==> src/rtl/mux4_rr_arbiter_pkg.sv <==
// Shared types and sizes for the 4:1 round-robin mux arbiter.
package mux4_rr_arbiter_pkg;

  localparam int NUM_REQ    = 4;
  localparam int SEL_W      = 2;
  localparam int HOLD_CNT_W = 4;

  typedef enum logic [0:0] {
    IDLE  = 1'b0,
    GRANT = 1'b1
  } state_e;

  function automatic logic [NUM_REQ-1:0] onehot(input logic [SEL_W-1:0] idx);
    return {{(NUM_REQ-1){1'b0}}, 1'b1} << idx;
  endfunction

endpackage

==> src/rtl/mux4_rr_arbiter_rr_pick4.sv <==
// Combinational rotating-priority picker: first set request at or after ptr.
module rr_pick4
  import mux4_rr_arbiter_pkg::*;
(
  input  logic [NUM_REQ-1:0] req,
  input  logic [SEL_W-1:0]   ptr,
  input  logic [NUM_REQ-1:0] exclude,
  output logic [SEL_W-1:0]   idx,
  output logic               found
);

  logic [NUM_REQ-1:0] masked;
  logic [SEL_W-1:0]   pos;

  always_comb begin
    masked = req & ~exclude;
    idx    = '0;
    found  = 1'b0;
    pos    = '0;
    // Walk from the farthest position back so the nearest match wins.
    for (int k = NUM_REQ - 1; k >= 0; k--) begin
      pos = ptr + SEL_W'(k);
      if (masked[pos]) begin
        idx   = pos;
        found = 1'b1;
      end
    end
  end

endmodule

==> src/rtl/mux4_rr_arbiter.sv <==
// Round-robin arbiter driving a shared 4:1 mux with registered grant, select and data.
module mux4_rr_arbiter
  import mux4_rr_arbiter_pkg::*;
#(
  parameter int DW       = 1,
  parameter int HOLD_MAX = 4
) (
  input  logic                 clk,
  input  logic                 rst_n,
  input  logic [NUM_REQ-1:0]   req,
  input  logic [DW-1:0]        din0,
  input  logic [DW-1:0]        din1,
  input  logic [DW-1:0]        din2,
  input  logic [DW-1:0]        din3,
  output logic [NUM_REQ-1:0]   gnt,
  output logic [SEL_W-1:0]     sel,
  output logic [DW-1:0]        dout,
  output logic                 dout_valid,
  output logic                 busy
);

  localparam logic [HOLD_CNT_W-1:0] HOLD_LIM = HOLD_CNT_W'(HOLD_MAX);

  state_e                  state;
  logic [SEL_W-1:0]        ptr;
  logic [HOLD_CNT_W-1:0]   hold_cnt;

  logic [DW-1:0]           din_sel;
  logic                    req_sel;
  logic                    rel;
  logic [SEL_W-1:0]        pick_ptr;
  logic [NUM_REQ-1:0]      pick_excl;
  logic [SEL_W-1:0]        pick_idx;
  logic                    pick_found;

  always_comb begin
    din_sel = din0;
    case (sel)
      2'd0:    din_sel = din0;
      2'd1:    din_sel = din1;
      2'd2:    din_sel = din2;
      default: din_sel = din3;
    endcase
  end

  assign req_sel = req[sel];
  assign rel     = !req_sel || (hold_cnt == HOLD_LIM);
  assign busy    = (state == GRANT);

  // On release the search starts after the current owner, which is skipped
  // so it only wins back the grant when nobody else is asking.
  assign pick_ptr  = (state == GRANT) ? sel + 2'd1 : ptr;
  assign pick_excl = (state == GRANT) ? onehot(sel) : '0;

  rr_pick4 u_pick (
    .req     (req),
    .ptr     (pick_ptr),
    .exclude (pick_excl),
    .idx     (pick_idx),
    .found   (pick_found)
  );

  always_ff @(posedge clk or negedge rst_n) begin
    if (!rst_n) begin
      state      <= IDLE;
      ptr        <= '0;
      hold_cnt   <= '0;
      gnt        <= '0;
      sel        <= '0;
      dout       <= '0;
      dout_valid <= 1'b0;
    end else begin
      case (state)
        IDLE: begin
          dout_valid <= 1'b0;
          if (pick_found) begin
            gnt      <= onehot(pick_idx);
            sel      <= pick_idx;
            hold_cnt <= HOLD_CNT_W'(1);
            state    <= GRANT;
          end
        end
        default: begin
          dout       <= din_sel;
          dout_valid <= req_sel;
          if (rel) begin
            ptr <= sel + 2'd1;
            if (pick_found) begin
              gnt      <= onehot(pick_idx);
              sel      <= pick_idx;
              hold_cnt <= HOLD_CNT_W'(1);
            end else if (req_sel) begin
              hold_cnt <= HOLD_CNT_W'(1);
            end else begin
              gnt      <= '0;
              hold_cnt <= '0;
              state    <= IDLE;
            end
          end else if (hold_cnt < HOLD_LIM) begin
            hold_cnt <= hold_cnt + HOLD_CNT_W'(1);
          end
        end
      endcase
    end
  end

endmodule

==> config.mk <==
export PLATFORM = asap7
export DESIGN_NAME = mux4_rr_arbiter
export DESIGN_NICKNAME = d
export VERILOG_FILES = /design/src/rtl/mux4_rr_arbiter_pkg.sv /design/src/rtl/mux4_rr_arbiter_rr_pick4.sv /design/src/rtl/mux4_rr_arbiter.sv
export SDC_FILE = /design/constraint.sdc
export NUM_CORES = 1
export LEC_CHECK = 0
export ABC_AREA = 1
export CORE_MARGIN = 1
export CORE_UTILIZATION = 40
export CORNER = BC
export DETAILED_ROUTE_END_ITERATION = 8
export DONT_BUFFER_PORTS = 1
export PLACE_DENSITY = 0.54
export SKIP_LAST_GASP = 1
export SLEW_MARGIN = 15
export SYNTH_ARGS = -nofsm -noshare
export SYNTH_HDL_FRONTEND = slang
export SYNTH_SLANG_ARGS = --single-unit
==> constraint.sdc <==
# times in ps, capacitances in fF
create_clock -name clk -period 540 [get_ports clk]
set_input_delay 27 -clock clk [delete_from_list [all_inputs] [get_ports clk]]
set_output_delay 27 -clock clk [all_outputs]
set_load 1 [all_outputs]
After elaboration in Yosys (flattened, before gate mapping)
Index checks and enable logic that the tools add are counted.
Storage, ports and cells
  output and inout port bits: 9
  flip-flop bits (word level): 15
  input bits: 10
  word-level logic and storage cells: 76
Cells by class
  reductions and logical operators: 7
  bitwise gates (word level): 2
  order comparisons: 6
  equality and inequality tests: 6
  mux-type cells: 41
  $add $sub $neg: 5
  shifts and indexed selects: 2
Operators by type and width (number)
  $mux W4: 10
  $mux W1: 17
  $mux W2: 8
  $lt A2 B3 Y1 const B: 5
  $bmux W1 S2: 5
  $shl A1 B2 Y4 const A: 2
  $add A2 B1 Y2 const B: 2
  $add A2 B2 Y2 const B: 2
  $add A4 B1 Y4 const B: 1
  $and A4 B4 Y4: 1
  $eq A4 B3 Y1 const B: 1
  $lt A4 B3 Y1 const B: 1
  $not A4 Y4: 1
  $reduce_and A2 Y1: 2
  $ne A3 B1 Y1 const B: 1
  $ne A3 B2 Y1 const B: 1
  $pmux W1 S3: 1
  $reduce_and A3 Y1: 1
  $eq A2 B1 Y1 const B: 1
  $eq A2 B2 Y1 const B: 1
  $logic_not A2 Y1: 1
  $ne A2 B1 Y1 const B: 1
  $reduce_bool A2 Y1: 1
  $logic_not A1 Y1: 1
  $logic_or A1 B1 Y1: 1

Depth between registers and ports, before layout
Gate-level depths: netlist (run 1).
  depth in word-level cells: 14
  gate-level depth with buffers: 13
  gate-level depth less buffers: 12

Hierarchy
From an unflattened synthesis (run 1), not the netlist that was laid out.
Second synthesis, totals
  cell total of the unflattened synthesis: 166
  area total of the unflattened synthesis: 20.412 µm²
By module, submodules not included
  mux4_rr_arbiter: sequential area each 5.686 µm², cells each 116, times used 1, area each 15.061 µm²
  rr_pick4: sequential area each 0.000 µm², cells each 50, times used 1, area each 5.351 µm²

Worst setup path before layout (run 1)
No wires, ideal clock.
  path type: register to register
  start point: register state, in the netlist busy
  end point: register gnt[1]
  library setup time: 15.2 ps
  slack: 300.5 ps
  required time: 524.8 ps
  data arrival time: 224.3 ps
  buffers on the path: 1
  clock period less this slack: 239.5 ps
  stages on the path, launching flop included: 12
  cells stage by stage: DFFASRHQNx1 > BUFx6f > NAND2x1 > OAI21x1 > NAND2x1 > NAND2x1 > NAND2x1 > AND2x4 > OAI21x1 > NOR2x1 > OAI21x1 > OAI21x1
On the way
  word-level cells in the longest chain between the ends: 13
  elaborated cells between the ends (all ways): 32
  classes of those cells: add/sub: 3; eq/ne: 2; shift: 1; mux: 22; bitwise: 2; reduce/logical: 2
Ends and longest elaborated chain
  start, declared: line mux4_rr_arbiter.sv:24  | state_e state;
  start signal, assigned: line mux4_rr_arbiter.sv:65  | state <= IDLE;
  start signal, assigned: line mux4_rr_arbiter.sv:80  | state <= GRANT;
  start signal, assigned: line mux4_rr_arbiter.sv:97  | state <= IDLE;
  branches (longest 13 deep; another with $add A2 B2 Y2)
  end signal, assigned: line mux4_rr_arbiter.sv:77  | gnt <= onehot(pick_idx);
  end signal, assigned: line mux4_rr_arbiter.sv:89  | gnt <= onehot(pick_idx);
  end, declared: line mux4_rr_arbiter.sv:15  | output logic [NUM_REQ-1:0] gnt,
Several ways; the timed one is not identified. The select of a mux whose other input is x is not followed.
A chain may end at the register's enable or synchronous reset.

Final worst setup path (run 1)
  start point: register state, in the netlist busy
  end point: register sel[0]
On the way
  word-level cells in the longest chain between the ends: 12
  elaborated cells between the ends (all ways): 27
  classes of those cells: add/sub: 3; eq/ne: 1; mux: 21; bitwise: 2
Ends and longest elaborated chain
  branches (longest 12 deep; another with $add A2 B2 Y2)
  end signal, assigned: line mux4_rr_arbiter.sv:78  | sel <= pick_idx;
  end signal, assigned: line mux4_rr_arbiter.sv:90  | sel <= pick_idx;
  end, declared: line mux4_rr_arbiter.sv:16  | output logic [SEL_W-1:0] sel,
Several ways; the timed one is not identified. The select of a mux whose other input is x is not followed.

==> flow_metrics.env, run 1 <==
export IMPL_std_cell_rows=26
export IMPL_drive_gt1_share_pct=17.8
export IMPL_finalCritPeriodShare_pct=60.8
export IMPL_synth_warnings=1
export IMPL_fill_cells=280
export IMPL_placedCellCount=237
export IMPL_start_util_pct=41.5
export IMPL_track_usage_pct=5.19
export IMPL_clock_skew_ps=3.52
export IMPL_cp_slowest_cell="DFFASRHQNx1"
export IMPL_fmax_mhz=3040
export IMPL_worstMarginPinSlew_ps=111
export IMPL_worstHoldStart="din3"
export IMPL_holdWs_ps=4.63
export IMPL_clockBufferDepth=2
export IMPL_critical_path_top_delay_family="buffers and inverters"
export IMPL_slew_viol_final=0
export IMPL_worstPathArrival_ps=354
export IMPL_final_cells=243
export IMPL_dr_total_vias=1386
export IMPL_clkTransAtPathRegs_ps=22
export IMPL_nets=202
export IMPL_portBuffers=0
export IMPL_yosys_register_bits=15
export IMPL_die_h_um=9.26
export IMPL_cts_root_buf="BUFx2"
export IMPL_wirelength_um=338
export IMPL_end_kind="register"
export IMPL_cp_max_fo=12
export IMPL_setup_tns_ps=0
export IMPL_drt_iter0_drc=14
export IMPL_clkSinkCount=15
export IMPL_routabilityCongestion=0.562
export IMPL_die_w_um=9.26
export IMPL_syn_inst=176
export IMPL_avgViaCountPerCell=5.70
export IMPL_crit_required_ps=565
export IMPL_startpoint="busy"
export IMPL_rr_startpoint="busy"
export IMPL_hold_violations=0
export IMPL_worstSkewPairLatency_ps=33
export IMPL_synth_cell_area_um2=21.1
export IMPL_grt_pass1_wl_um=593
export IMPL_cts_tree="done"
export IMPL_synth_avg_cell_area_um2=0.120
export IMPL_core_um2=50.8
export IMPL_slew_headroom_pct=65.2
export IMPL_grt_setup_unrepaired="false"
export IMPL_startpoint_type="register"
export IMPL_cts_buffers=3
export IMPL_hpwl_um=278
export IMPL_crit_buf_inv=4
export IMPL_grt_pass1_vias=1341
export IMPL_yosysUniqueCellTypes=26
export IMPL_drc=0
export IMPL_grt_ovfl_total=0
export IMPL_routedWlPerCell_um=1.39
export IMPL_ctsResizeCount=0
export IMPL_worst_setup_path_type="reg2reg"
export IMPL_slowest_delay_ps=83
export IMPL_drtPass1Iterations=2
export IMPL_worstPathCellList="INVx1, NOR2x1, INVx1, OAI21x1, AOI21x1, INVx1, NAND2x1, INVx1, OAI21x1, NOR2x1, OAI21x1, OAI21x1"
export IMPL_worst_slack_ps=212
export IMPL_yosysSeqAreaShare_pct=27.0
export IMPL_setup_viol_count_final=0
export IMPL_grt_max_degree=16
export IMPL_io_pins=19
export IMPL_finalCriticalPeriod_ps=328
export IMPL_max_cap_violations=0
export IMPL_antennaDiodeCount=0
export IMPL_syn_to_final_growth_pct=8.09
export IMPL_min_path_type="in2reg"
export IMPL_status="finished clean"
export IMPL_post_place_ws_ps=215
export IMPL_ant_nets=0
export IMPL_dieArea_um2=85.8
export IMPL_htree_levels=1
## cells by family after synthesis
logic type	count (synthesis)	synth area share [%]
AND/OR/NAND/NOR	74	33.0
AO/OA/AOI/OAI	50	27.1
buffers and inverters	34	11.2
flip-flops	15	27.0
XOR/XNOR	2	1.59
other	1	0.207
## registers in the layout, indices dropped and copies added (netlist names)
signal,cells
busy,1
dout,1
dout_valid,1
gnt,4
hold_cnt,4
ptr,2
sel,2
## cell usage in the layout, fill, tap and decap left out, drive strengths merged
cell type and instances:
OAI21 22, BUF 6, NOR2 28, DFFASRHQN 15, OR2 4, NAND2 35, XOR2 1, AO32 1
INV 29, TIEHI 15, AND2 5, AOI21 17, AND4 1, AO21 3, AOI22 1, AND3 1
OA21 6, XNOR2 1
## final cells by class
type / count / area, um2 / area share, %
sequential: 15 / 5.69 / 24.9
inverter: 29 / 1.34 / 5.88
clock buffer: 4 / 0.452 / 1.98
tap: 52 / 1.52 / 6.65
tie: 15 / 0.656 / 2.88
multi-input combinational: 126 / 13.0 / 57.0
timing repair buffer: 2 / 0.146 / 0.639
## synthesized netlist by cell type
| library cell | number | share of area [%] |
|---|---|---|
| NAND2x1 | 30 | 12 |
| INVx1 | 26 | 5.4 |
| NOR2x1 | 26 | 11 |
| OAI21x1 | 22 | 12 |
| AOI21x1 | 17 | 9.4 |
| DFFASRHQNx1 | 15 | 27 |
| OA21x2 | 6 | 2.9 |
| NAND2x2 | 5 | 3.5 |
| AND2x2 | 4 | 1.7 |
| OR2x2 | 4 | 1.7 |
| BUFx6f | 3 | 2.1 |
| AO21x2 | 2 | 0.97 |
| INVx2 | 2 | 0.55 |
| NOR2x2 | 2 | 1.4 |
| AND2x4 | 1 | 0.69 |
| AND3x1 | 1 | 0.41 |
| AND4x1 | 1 | 0.48 |
| AO21x1 | 1 | 0.41 |
| AO32x1 | 1 | 0.55 |
| AOI22x1 | 1 | 0.69 |
| BUFx12f | 1 | 1.2 |
| BUFx16f | 1 | 1.5 |
| INVx4 | 1 | 0.41 |
| TIEHIx1 | 1 | 0.21 |
| XNOR2x1 | 1 | 0.83 |
| XOR2x2 | 1 | 0.76 |
## per-stage QoR
stage	utilization, %	instance area [um2]
floorplan	-	21.7
CTS	44.9	22.8
global placement	43.7	22.2
detailed placement	43.7	22.2
finish	44.9	22.8
global route	44.9	22.8
## final timing paths
path	to	slack, ps	cells after the start
min in group asynchronous	hold_cnt[1]	6	2
setup / recovery	sel[0]	212	12
hold reg to reg	dout	38	1
max in group asynchronous	gnt[3]	518	2
hold / removal	dout	5	3
setup reg to reg	sel[0]	212	12
## worst min-delay path: stages
cell and delay, ps:
NAND2x1 5, AO21x1 14, OAI21x1 5
## routing by layer
metal	wire length [um]	global-route usage, %	part of all wire [%]
M3	160	9.97	47
M2	148	12.4	44
M4	20	2.12	5.9
M6	0	0	0
M5	8	0.690	2.4
M7	0	0	0
## what timing repair did
item / CTS / global route
setup buffers: 0 / 0
hold buffers: 2 / 0
hold endpoints to repair: 15 / 0
Power of run 1 is left out: the tool's default activity adds up to more than one toggle a clock period on the data nets, which glitch-free logic cannot reach.
==> run 2, diff against run 1 <==
--- a/config.mk
+++ b/config.mk
@@ -5,7 +5,7 @@
 export SDC_FILE = /design/constraint.sdc
 export NUM_CORES = 1
 export LEC_CHECK = 0
-export ABC_AREA = 1
+export ABC_AREA = 0
 export CORE_MARGIN = 1
 export CORE_UTILIZATION = 40
 export CORNER = BC
==> constraint.sdc (replaced) <==
# times in ps, capacitances in fF
create_clock -name clk -period 330 [get_ports clk]
set_input_delay 16.5 -clock clk [delete_from_list [all_inputs] [get_ports clk]]
set_output_delay 16.5 -clock clk [all_outputs]
set_load 1 [all_outputs]
==> flow_metrics.env, run 2 <==
export IMPL_yosysSeqAreaShare_pct=33.2
export IMPL_hold_violations=0
export IMPL_min_path_type="in2reg"
export IMPL_drt_iter0_drc=29
export IMPL_io_pins=19
export IMPL_synthTopCellsByArea="DFFASRHQNx1 (33%), AND2x2 (6.1%), OA21x2 (6.0%)"
export IMPL_syn_to_final_growth_pct=13.8
export IMPL_synth_warnings=1
export IMPL_worstPathCellList="BUFx3, INVx11, AO21x1, AO22x1, OR4x2, AO22x1, NAND2x2, OAI22x1"
export IMPL_clkSinkCount=15
export IMPL_crit_top_cell="AO22x1"
export IMPL_portBuffers=0
export IMPL_cp_slowest_cell="DFFASRHQNx1"
export IMPL_cts_tree="done"
export IMPL_status="finished clean"
export IMPL_drc=0
export IMPL_ant_nets=0
export IMPL_worstMarginPinSlew_ps=66.1
export IMPL_finalCriticalPeriod_ps=268
export IMPL_slew_viol_final=0
export IMPL_worstHoldStart="req[1]"
export IMPL_ctsResizeCount=0
export IMPL_antennaDiodeCount=0
export IMPL_post_route_util_pct=48.4
export IMPL_grt_max_degree=16
export IMPL_whs_endpoint="dout_valid"
export IMPL_std_cell_rows=23
export IMPL_cp_max_fo=10
export IMPL_vdd_drop_max_mv=6.40
export IMPL_yosys_register_bits=15
export IMPL_rr_endpoint="gnt[2]"
export IMPL_clockBufferDepth=2
export IMPL_cts_root_buf="BUFx2"
export IMPL_hpwl_um=264
export IMPL_slowest_delay_ps=66
export IMPL_syn_inst=126
export IMPL_rr_startpoint="sel[0]"
export IMPL_dieArea_um2=72.9
export IMPL_avgViaCountPerCell=6.43
export IMPL_whs_path_depth=2
export IMPL_layout_common_cells="INVx1 (15), DFFASRHQNx1 (15), TIEHIx1 (15), AND2x2 (12), OA21x2 (10)"
export IMPL_place_area_um2=18.7
export IMPL_track_usage_pct=6.21
export IMPL_grt_setup_unrepaired="false"
export IMPL_worstSkewPairLatency_ps=34
export IMPL_grt_pass1_wl_um=540
export IMPL_reg2reg_depth=8
export IMPL_synth_flop_cell="DFFASRHQNx1"
export IMPL_slew_headroom_pct=79.3
export IMPL_max_cap_violations=0
export IMPL_yosysUniqueCellTypes=36
export IMPL_synth_common_cells="DFFASRHQNx1 (15), INVx1 (15), AND2x2 (12)"
export IMPL_setup_tns_ps=0
export IMPL_fill_cells=215
export IMPL_synth_avg_cell_area_um2=0.136
export IMPL_fmax_mhz=3740
export IMPL_reg_top3="gnt: 4 flops, hold_cnt: 4 flops"
export IMPL_start_util_pct=42.5
export IMPL_setup_viol_count_final=0
export IMPL_clkTransAtPathRegs_ps=24
export IMPL_powerDensity_nw_per_um2=31600
export IMPL_clock_skew_ps=2.28
export IMPL_wirelength_um=337
export IMPL_finalCritPeriodShare_pct=81.1
export IMPL_die_h_um=8.54
export IMPL_drive_gt1_share_pct=34.5
export IMPL_synth_largest_area_cell="DFFASRHQNx1"
export IMPL_worstPathArrival_ps=297
export IMPL_die_w_um=8.54
export IMPL_core_um2=40.2
export IMPL_routabilityCongestion=0.486
export IMPL_post_place_ws_ps=65.6
export IMPL_finalInstanceArea_um2=19.5
export IMPL_rrSetupSlack_ps=62
export IMPL_worst_slack_ps=62.3
export IMPL_end_kind="register"
export IMPL_startpoint_type="register"
export IMPL_dr_total_vias=1248
export IMPL_grt_pass1_vias=1157
export IMPL_power_leakage_nw=9.44
export IMPL_synth_cell_area_um2=17.1
export IMPL_worst_setup_path_type="reg2reg"
export IMPL_async_flop_share_pct=100
export IMPL_routedWlPerCell_um=1.74
export IMPL_cts_buffers=3
export IMPL_grt_ovfl_total=0
export IMPL_crit_required_ps=359
export IMPL_htree_levels=1
export IMPL_nets=159
export IMPL_synth_top_area_share_pct=33.2
export IMPL_drtPass1Iterations=3
-- run 2: cell count changes after synthesis, moves of 8 or more --
cell,before,now
AND2x2,4,12
AO21x1,1,9
AOI21x1,17,2
INVx1,26,15
NAND2x1,30,6
NOR2x1,26,5
OAI21x1,22,3
-- run 2: timing repair --
item,CTS,global route
setup buffers,0,0
hold buffers,6,0
setup endpoints to repair,0,0
hold endpoints to repair,17,0
-- run 2: report_power, final --
part           internal [mW]  switching [mW]
clock network         0.0143          0.0273
registers              0.106          0.0347
logic                  0.196           0.236
total                  0.316           0.298
-- run 2: worst max-delay path, delay by kind of cell, from the launching register on --
| kind | cells | cell delay [ps] |
|---|---|---|
| AO/OA/AOI/OAI | 4 | 92 |
| buffers and inverters | 2 | 38 |
| flip-flops | 1 | 66 |
| AND/OR/NAND/NOR | 2 | 62 |
-- run 2: final cells by class --
type | instances | area (um2) | share of cell area (%)
clock inverter | 1 | 0.0875 | 0.449
timing repair buffer | 8 | 0.612 | 3.14
tap | 46 | 1.34 | 6.89
sequential | 15 | 5.69 | 29.2
multi-input combinational | 88 | 9.90 | 50.8
tie | 15 | 0.656 | 3.37
clock buffer | 3 | 0.219 | 1.12
inverter | 18 | 0.977 | 5.01
-- run 2: per-stage QoR --
step	hold slack [ps]	power, mW	std cells
after global placement	-0.0997	0.569	184
final	1.91	0.615	194
after detailed placement	-0.0883	0.570	184
after global routing	3.53	0.640	194
after floorplan	-0.403	0.547	140
after CTS	1.92	0.619	194
-- run 2: cells by family (layout without fill, tap and decap cells) --
kind of cell,Yosys count,after routing,share of synthesized area (%)
compound gates,49,49,35.9
xor+xnor,1,1,0.937
buf+inv,22,30,8.69
flops,15,15,33.2
other cells,1,15,0.256
simple gates,38,38,21.0
-- run 2: metal layers --
| layer | GRT usage [%] | vias to the layer above | routed length, um |
|---|---|---|---|
| M6 | 0 | 0 | 0 |
| M5 | 2.54 | 0 | 15 |
| M2 | 13.1 | 685 | 120 |
| M3 | 12.5 | 74 | 162 |
| M7 | 0 | - | 0 |
| M4 | 2.30 | 13 | 39 |
| M1 | - | 476 | - |
-- run 2: how the worst max path moves through the flow --
stage          cells after the start    from     end
6_report                           8  sel[0]  gnt[2]
4_1_cts                            8  sel[0]  gnt[2]
3_3_place_gp                       8  sel[0]  gnt[0]
3_5_place_dp                       8  sel[0]  gnt[2]
2_1_floorplan                      9  sel[0]  gnt[2]
5_1_grt                            8  sel[0]  gnt[2]
(Power assumes the default switching activity.)
==> run 3, diff against run 2 <==
--- a/config.mk
+++ b/config.mk
@@ -11,7 +11,7 @@
 export CORNER = BC
 export DETAILED_ROUTE_END_ITERATION = 8
 export DONT_BUFFER_PORTS = 1
-export PLACE_DENSITY = 0.54
+export PLACE_DENSITY = 0.56
 export SKIP_LAST_GASP = 1
 export SLEW_MARGIN = 15
 export SYNTH_ARGS = -nofsm -noshare
==> constraint.sdc (replaced) <==
# times in ps, capacitances in fF
create_clock -name clk -period 220 [get_ports clk]
set_input_delay 11 -clock clk [delete_from_list [all_inputs] [get_ports clk]]
set_output_delay 11 -clock clk [all_outputs]
set_load 1 [all_outputs]
==> flow_metrics.env, run 3 (synthesis results as in run 2) <==
export IMPL_cts_buffers=3
export IMPL_grt_ovfl_total=0
export IMPL_reg_top3="gnt: 4 flops, hold_cnt: 4 flops"
export IMPL_fill_cells=206
export IMPL_grt_pass1_vias=1253
export IMPL_grt_pass1_wl_um=575
export IMPL_drtPass1Iterations=2
export IMPL_setup_tns_ps=0
export IMPL_core_um2=40.2
export IMPL_setup_viol_count_final=0
export IMPL_hpwl_um=289
export IMPL_max_cap_violations=0
export IMPL_register_area_um2=5.69
export IMPL_status="finished clean"
export IMPL_wirelength_um=356
export IMPL_drc=0
export IMPL_clockBufferDepth=2
export IMPL_worstSkewPairLatency_ps=32
export IMPL_routedWlPerCell_um=1.66
export IMPL_cts_tree="done"
export IMPL_power_total_mw=1.05
export IMPL_drive_gt1_share_pct=44.0
export IMPL_grt_setup_unrepaired="true"
export IMPL_track_usage_pct=6.50
export IMPL_end_kind="register"
export IMPL_avgViaCountPerCell=6.22
export IMPL_dr_total_vias=1331
export IMPL_final_cells=214
export IMPL_grt_max_degree=16
export IMPL_powerDensity_nw_per_um2=48900
export IMPL_startpoint_type="register"
export IMPL_ant_nets=0
export IMPL_clkSinkCount=15
export IMPL_clkTransAtPathRegs_ps=20
export IMPL_worstPathArrival_ps=249
export IMPL_dieArea_um2=72.9
export IMPL_htree_levels=1
export IMPL_finalCritPeriodShare_pct=99.6
export IMPL_syn_to_final_growth_pct=25.9
export IMPL_crit_required_ps=250
export IMPL_fmax_mhz=4570
export IMPL_io_pins=19
export IMPL_finalCriticalPeriod_ps=219
export IMPL_slew_viol_final=0
export IMPL_cts_root_buf="BUFx2"
export IMPL_power_leakage_nw=11.5
export IMPL_slew_headroom_pct=83.7
export IMPL_holdWs_ps=4.41
export IMPL_die_w_um=8.54
export IMPL_worst_slack_ps=0.943
export IMPL_multi_input_area_um2=9.94
export IMPL_layout_common_cells="BUFx3 (19), INVx1 (15), DFFASRHQNx1 (15), TIEHIx1 (15), AND2x2 (12)"
export IMPL_nets=179
export IMPL_worstMarginPinSlew_ps=52.2
export IMPL_portBuffers=0
export IMPL_worst_setup_path_type="reg2reg"
export IMPL_routabilityCongestion=0.501
export IMPL_std_cell_rows=23
export IMPL_clock_skew_ps=2.19
export IMPL_vdd_drop_max_mv=11.2
export IMPL_reg2reg_depth=9
export IMPL_start_util_pct=42.5
export IMPL_min_path_type="in2async"
export IMPL_antennaDiodeCount=0
export IMPL_placedCellCount=196
export IMPL_final_common_cell="BUFx3"
export IMPL_hold_violations=0
export IMPL_drt_iter0_drc=3
export IMPL_post_place_ws_ps=-0.675
export IMPL_rrSetupSlack_ps=0.9
export IMPL_die_h_um=8.54
export IMPL_cp_max_fo=6
## run 3: changes by cell type in the layout (fill, tap and decap cells not counted)
cell,previous run,this run
AO22x2,0,2
BUFx6f,0,2
AND3x1,2,1
BUFx2,9,10
BUFx12f,0,1
AND3x2,0,1
INVx4,1,0
AO22x1,3,1
BUFx3,2,19
## run 3: worst paths after layout
check | startpoint | end
max | sel[0] | hold_cnt[0]
min | rst_n | gnt[3]
max reg2reg | sel[0] | hold_cnt[0]
min reg2reg | gnt[3] | gnt[3]
max in group asynchronous | rst_n | busy
min in group clk | req[3] | gnt[1]
## run 3: where the power goes
part | switching [mW] | internal [mW] | total [mW]
clock network | 0.0328 | 0.0243 | 0.0571
logic | 0.401 | 0.398 | 0.799
registers | 0.0385 | 0.160 | 0.198
total | 0.472 | 0.582 | 1.05
## run 3: repair_timing
| action | in CTS | in global routing |
|---|---|---|
| hold buffers | 6 | 0 |
| setup buffers | 3 | 5 |
| setup endpoints to repair | 4 | 7 |
| resized for setup | 0 | 2 |
| pin swaps | 7 | 6 |
| hold endpoints to repair | 17 | 0 |
## run 3: layout make-up
class                   count  area share [%]
inverters                  18            4.53
clock buffers               4            1.35
tie cells                  15            3.04
well taps                  46            6.22
repair buffers             28            12.3
flip-flops and latches     15            26.4
multi-input cells          88            46.1
## run 3: routing by layer
layer / vias up / global-route usage [%] / routed length (um)
M7: - / 0 / 0
M6: 0 / 0 / 0
M5: 0 / 1.74 / 13
M4: 11 / 2.54 / 28
M3: 62 / 13.0 / 177
M2: 742 / 14.3 / 136
M1: 516 / - / -
## run 3: per-stage QoR
stage | instance area (um2) | utilization, %
after floorplan | 17.8 | -
after global placement | 19.9 | 49.4
after detailed placement | 19.9 | 49.4
after CTS | 20.9 | 52.0
after global routing | 21.5 | 53.6
final | 21.5 | 53.6
## run 3: critical path, cell delays in order (launching register included)
cell and delay, ps:
DFFASRHQNx1 44, BUFx6f 17, BUFx12f 14, INVx11 5
AO21x1 14, AO22x2 21, OR4x2 37, BUFx3 18
OR3x1 18, OA211x2 27
